**config.mk**
```make
export PLATFORM = asap7
export DESIGN_NAME = afe_config_sequencer
export DESIGN_NICKNAME = d
export VERILOG_FILES = /design/src/rtl/afe_config_sequencer.sv
export SDC_FILE = /design/constraint.sdc
export NUM_CORES = 1
export LEC_CHECK = 0
export ABC_AREA = 1
export BUFFER_PORTS_ARGS = -buffer_cell BUFx2_ASAP7_75t_R
export CELL_PAD_IN_SITES_DETAIL_PLACEMENT = 0
export CELL_PAD_IN_SITES_GLOBAL_PLACEMENT = 1
export CORE_MARGIN = 1.5
export CORE_UTILIZATION = 51
export CORNER = TC
export CTS_CLUSTER_DIAMETER = 10
export CTS_CLUSTER_SIZE = 8
export DETAILED_ROUTE_END_ITERATION = 8
export PLACE_DENSITY_LB_ADDON = 0.08
export SLEW_MARGIN = 10
export SYNTH_ARGS = -nofsm -noshare
export SYNTH_HDL_FRONTEND = slang
export SYNTH_SLANG_ARGS = --single-unit
```
**constraint.sdc**
```tcl
# times in ps, capacitances in fF
create_clock -name clk -period 875 [get_ports clk]
set_input_delay 87.5 -clock clk [delete_from_list [all_inputs] [get_ports clk]]
set_output_delay 87.5 -clock clk [all_outputs]
set_load 2 [all_outputs]
```
**src/rtl/afe_config_sequencer.sv**
```systemverilog
// Walks the command ROM and shifts each 24-bit word to the AFE over SPI mode 0, MSB first; readback capture under AFE_CFG_READBACK_EN.
// Latency: first CSN fall 3 cycles after start; CSN low 48*CLK_DIV cycles per word; done 3 cycles after start on an empty ROM.
// Backpressure: none; start is ignored while busy, and the ROM is assumed to answer one cycle after each address change.
module afe_config_sequencer #(
   parameter int          CLK_DIV      = 4,
   parameter int          NUM_COMMANDS = 8,
   parameter logic [23:0] END_MARKER   = 24'hFFFFFF,
   parameter int          GAP_CYCLES   = 8
) (
   input  logic        clk,
   input  logic        reset_n,
   input  logic        start,
   output logic [7:0]  rom_address,
   input  logic [23:0] rom_command,
   output logic        spi_sclk,
   output logic        spi_csn,
   output logic        spi_sdo,
   input  logic        spi_sdi,
   output logic        busy,
   output logic        done,
   output logic [7:0]  command_count,
   output logic [23:0] readback_data,
   output logic        readback_valid
);

   typedef enum logic [2:0] {
      IDLE,
      FETCH,
      LOAD,
      SHIFT,
      GAP,
      FINISH
   } state_t;

   state_t state, next_state;

   logic [23:0] shift_reg;
   logic [15:0] div_cnt;
   logic [15:0] gap_cnt;
   logic [4:0]  bit_cnt;

   logic div_last, bit_last, gap_last, addr_last, is_marker;
   logic shift_tick, frame_end;

   assign div_last   = (div_cnt == 16'(CLK_DIV - 1));
   assign bit_last   = (bit_cnt == 5'd23);
   assign gap_last   = (gap_cnt == 16'(GAP_CYCLES - 1));
   assign addr_last  = (rom_address == 8'(NUM_COMMANDS - 1));
   assign is_marker  = (rom_command == END_MARKER);
   assign shift_tick = (state == SHIFT) && div_last;
   assign frame_end  = shift_tick && spi_sclk && bit_last;

   // The shift register is cleared between frames, so its MSB doubles as the idle-low data line.
   assign spi_sdo = shift_reg[23];

   always_ff @(posedge clk) begin
      if (!reset_n) state <= IDLE;
      else          state <= next_state;
   end

   always_comb begin
      next_state = state;
      case (state)
         IDLE:    if (start) next_state = FETCH;
         FETCH:   next_state = LOAD;
         LOAD:    next_state = is_marker ? FINISH : SHIFT;
         SHIFT:   if (frame_end) next_state = GAP;
         GAP:     if (gap_last) next_state = addr_last ? FINISH : FETCH;
         FINISH:  next_state = IDLE;
         default: next_state = IDLE;
      endcase
   end

   always_ff @(posedge clk) begin
      if (!reset_n) begin
         rom_address   <= '0;
         spi_sclk      <= 1'b0;
         spi_csn       <= 1'b1;
         busy          <= 1'b0;
         done          <= 1'b0;
         command_count <= '0;
         shift_reg     <= '0;
         div_cnt       <= '0;
         bit_cnt       <= '0;
         gap_cnt       <= '0;
      end else begin
         done <= 1'b0;
         case (state)
            IDLE: begin
               if (start) begin
                  rom_address   <= '0;
                  command_count <= '0;
                  busy          <= 1'b1;
               end
            end
            LOAD: begin
               if (is_marker) begin
                  done <= 1'b1;
               end else begin
                  shift_reg <= rom_command;
                  spi_csn   <= 1'b0;
                  spi_sclk  <= 1'b0;
                  div_cnt   <= '0;
                  bit_cnt   <= '0;
               end
            end
            SHIFT: begin
               if (!div_last) begin
                  div_cnt <= div_cnt + 16'd1;
               end else begin
                  div_cnt <= '0;
                  if (!spi_sclk) begin
                     spi_sclk <= 1'b1;
                  end else begin
                     // Falling SCLK: either advance to the next bit or close the frame.
                     spi_sclk <= 1'b0;
                     if (bit_last) begin
                        spi_csn       <= 1'b1;
                        shift_reg     <= '0;
                        command_count <= command_count + 8'd1;
                        gap_cnt       <= '0;
                     end else begin
                        shift_reg <= {shift_reg[22:0], 1'b0};
                        bit_cnt   <= bit_cnt + 5'd1;
                     end
                  end
               end
            end
            GAP: begin
               if (!gap_last)      gap_cnt     <= gap_cnt + 16'd1;
               else if (addr_last) done        <= 1'b1;
               else                rom_address <= rom_address + 8'd1;
            end
            FINISH: busy <= 1'b0;
            default: ;
         endcase
      end
   end

`ifdef AFE_CFG_READBACK_EN
   logic [23:0] capture_reg;

   always_ff @(posedge clk) begin
      if (!reset_n) begin
         capture_reg    <= '0;
         readback_data  <= '0;
         readback_valid <= 1'b0;
      end else begin
         readback_valid <= 1'b0;
         if (shift_tick && !spi_sclk)
            capture_reg <= {capture_reg[22:0], spi_sdi};
         // Bit 0 was captured CLK_DIV cycles earlier, so the word is complete at CSN rise.
         if (frame_end) begin
            readback_data  <= capture_reg;
            readback_valid <= 1'b1;
         end
      end
   end
`else
   logic unused_sdi;
   assign unused_sdi     = spi_sdi;
   assign readback_data  = '0;
   assign readback_valid = 1'b0;
`endif

endmodule

```
==> reports/metrics.cfg <==
[outcome]
run_status=finished clean

[floorplanning]
die_area_um2=259.6
rows=48
core_area_um2=169.4
die_height_um=16.11
start_util_pct=51.78
pin_count=74
die_x_um=16.11

[route]
top_layer_used=M5
wl_per_cell_um=1.772
drt_iter0_markers=86
wirelength_m2_um=637
dr_wl_m4_um=70
num_vias=5579
drt-pass1-iter-count=3
vias_per_cell=6.525
finalWirelength_um=1515
drc_errors=0
detail-route-antenna-nets=0
wl_m3_um=756

[global_routing]
grt-ovfl-total=0
grt.total_usage_pct=7.286
grt_max_degree=48
grt_pass1_vias=5572
grt_pass1_wl_um=2564

[sta]
min_period_ps=526.0
slew_violations=0
tightest_slew_ps=262.5
setup_violations=0
hold_viol=0
fin_setup_tns_ps=0
fin_skew_ps=4.594
worst_hold_slack_ps=53.23
final.period_utilization_pct=60.12
rsz0062_at_grt=false
worst_slack_ps=349.0
relSlewSlack_pct=17.97
fmax_mhz=1901

[cts]
root_buffer=BUFx4
cts-resized-gates=0
postCtsSetupBuffers=0
htree_levels=3
path_clk_slew_ps=26
clk_latency_ps=65
cts_tree=built
numCtsBuffers=9
cts_max_path_buffers=2
clock-sinks=84
hold_buffers=0

[logic_synthesis]
post_synth.cell_area_avg_um2=0.1215
synth_warnings=1
netlist_area_um2=87.70
synth-seq-cells=84
synthDistinctLibCells=40
seq_area_frac_synth_pct=27.93
synthCells=722

[final_layout]
fin_area_um2=91.27
fill_cells=965
largest_reg_flops=24
final_cell_mix=INVx1, NAND2x1, DFFHQNx1
syn_to_final_growth_pct=4.073
fin_util_pct=53.89
final_common_cell=INVx1
drive_gt1_share_pct=23.72
fin_nets=782
stdcell_count=855
num_antenna_cells=0

[run]
maxCapViolCount=0

[placed_design]
dp.cells=839
place_hpwl_um=1097
place_worst_setup_slack_ps=351.9
gp_congestion=0.5177
numPortBuffers=47
placed_area_um2=89.45

[setup_path]
slowest_delay_ps=125
setup.worst_path.start_class=register
worst-setup-path-type=reg2reg
path_max_fanout=42
cpMostUsedCell=NAND2x1
end_kind=register
crit_slowest_cell=NAND2x1
worst-endpoint-arrival_ps=587
required_ps=936
path_cells=INVx4 > OR3x2 > INVx5 > OAI21x1 > NAND2x1 > NOR2x2 > AOI21x1 > NAND2x1

[pwr]
leakagePower_nw=77.32
power.total_mw=0.4731
powerDensity_nw_per_um2=5184
peakVddDrop_mv=1.734

[worst_hold_path]
hold_path.class=reg2reg

-- path summary, 6_finish.rpt --
check	start	slack, ps	to	depth (start not counted)
worst max register to register	state[2]$_SDFFE_PN0P_	349	spi_csn$_SDFFE_PN1P_	8
worst min-delay path	shift_reg[0]$_SDFFE_PN0P_	53	shift_reg[0]$_SDFFE_PN0P_	1
worst min register to register	shift_reg[0]$_SDFFE_PN0P_	53	shift_reg[0]$_SDFFE_PN0P_	1
worst max-delay path	state[2]$_SDFFE_PN0P_	349	spi_csn$_SDFFE_PN1P_	8
-- logic make-up after synthesis --
logic type	after synthesis	synth area share (%)
flops	84	27.93
xor+xnor	13	2.377
compound gates	187	24.70
other cells	1	0.04988
buf+inv	150	11.62
simple gates	287	33.32
-- layout make-up --
cell class / count / area, µm² / share of cell area [%]
clock buffer: 11 / 1.429 / 1.565
clock inverter: 5 / 0.3937 / 0.4313
inverter: 97 / 4.403 / 4.824
multi-input combinational: 487 / 52.97 / 58.04
sequential: 84 / 24.49 / 26.84
tap: 96 / 2.799 / 3.067
tie: 25 / 1.094 / 1.198
timing repair buffer: 50 / 3.689 / 4.042
-- cells in the mapped netlist (all sizes together) --
cell type | n | area, µm²
AND3 | 23 | 2.027
OA211 | 1 | 0.1166
NOR2 | 84 | 8.806
NAND2 | 95 | 8.544
OR4 | 1 | 0.1021
OAI22 | 23 | 3.353
AO21 | 27 | 2.362
DFFHQN | 84 | 24.49
XNOR2 | 1 | 0.1604
NAND3 | 15 | 2.537
NOR3 | 5 | 0.9331
AOI211 | 2 | 0.3499
OR2 | 2 | 0.1750
OAI21 | 60 | 6.998
AOI21 | 57 | 6.648
AOI221 | 1 | 0.2041
TIELO | 1 | 0.04374
AND2 | 44 | 4.432
OA21 | 16 | 1.633
AND4 | 5 | 0.5103
XOR2 | 12 | 1.925
OR3 | 13 | 1.152
BUF | 53 | 5.803
INV | 97 | 4.389
-- layer usage --
layer | global-route usage [%] | up-vias
M1 | - | 2338
M2 | 16.67 | 3020
M3 | 14.89 | 164
M4 | 1.464 | 57
M5 | 2.226 | 0
M6 | 0 | 0
M7 | 0 | -
-- critical path: cells and delay by family, from the launching register on --
kind | cells | cell delay [ps]
buffers and inverters | 2 | 87
and+or+nand+nor | 4 | 271
DFF | 1 | 78
AOI/OAI and AO/OA | 2 | 67
-- where the power goes --
| group | switching [mW] | internal (mW) |
|---|---|---|
| sequential | 0.0172 | 0.151 |
| clock | 0.0417 | 0.0336 |
| combinational | 0.143 | 0.0867 |
| total | 0.202 | 0.271 |
Note: power is estimated with default switching activity, not from simulation.
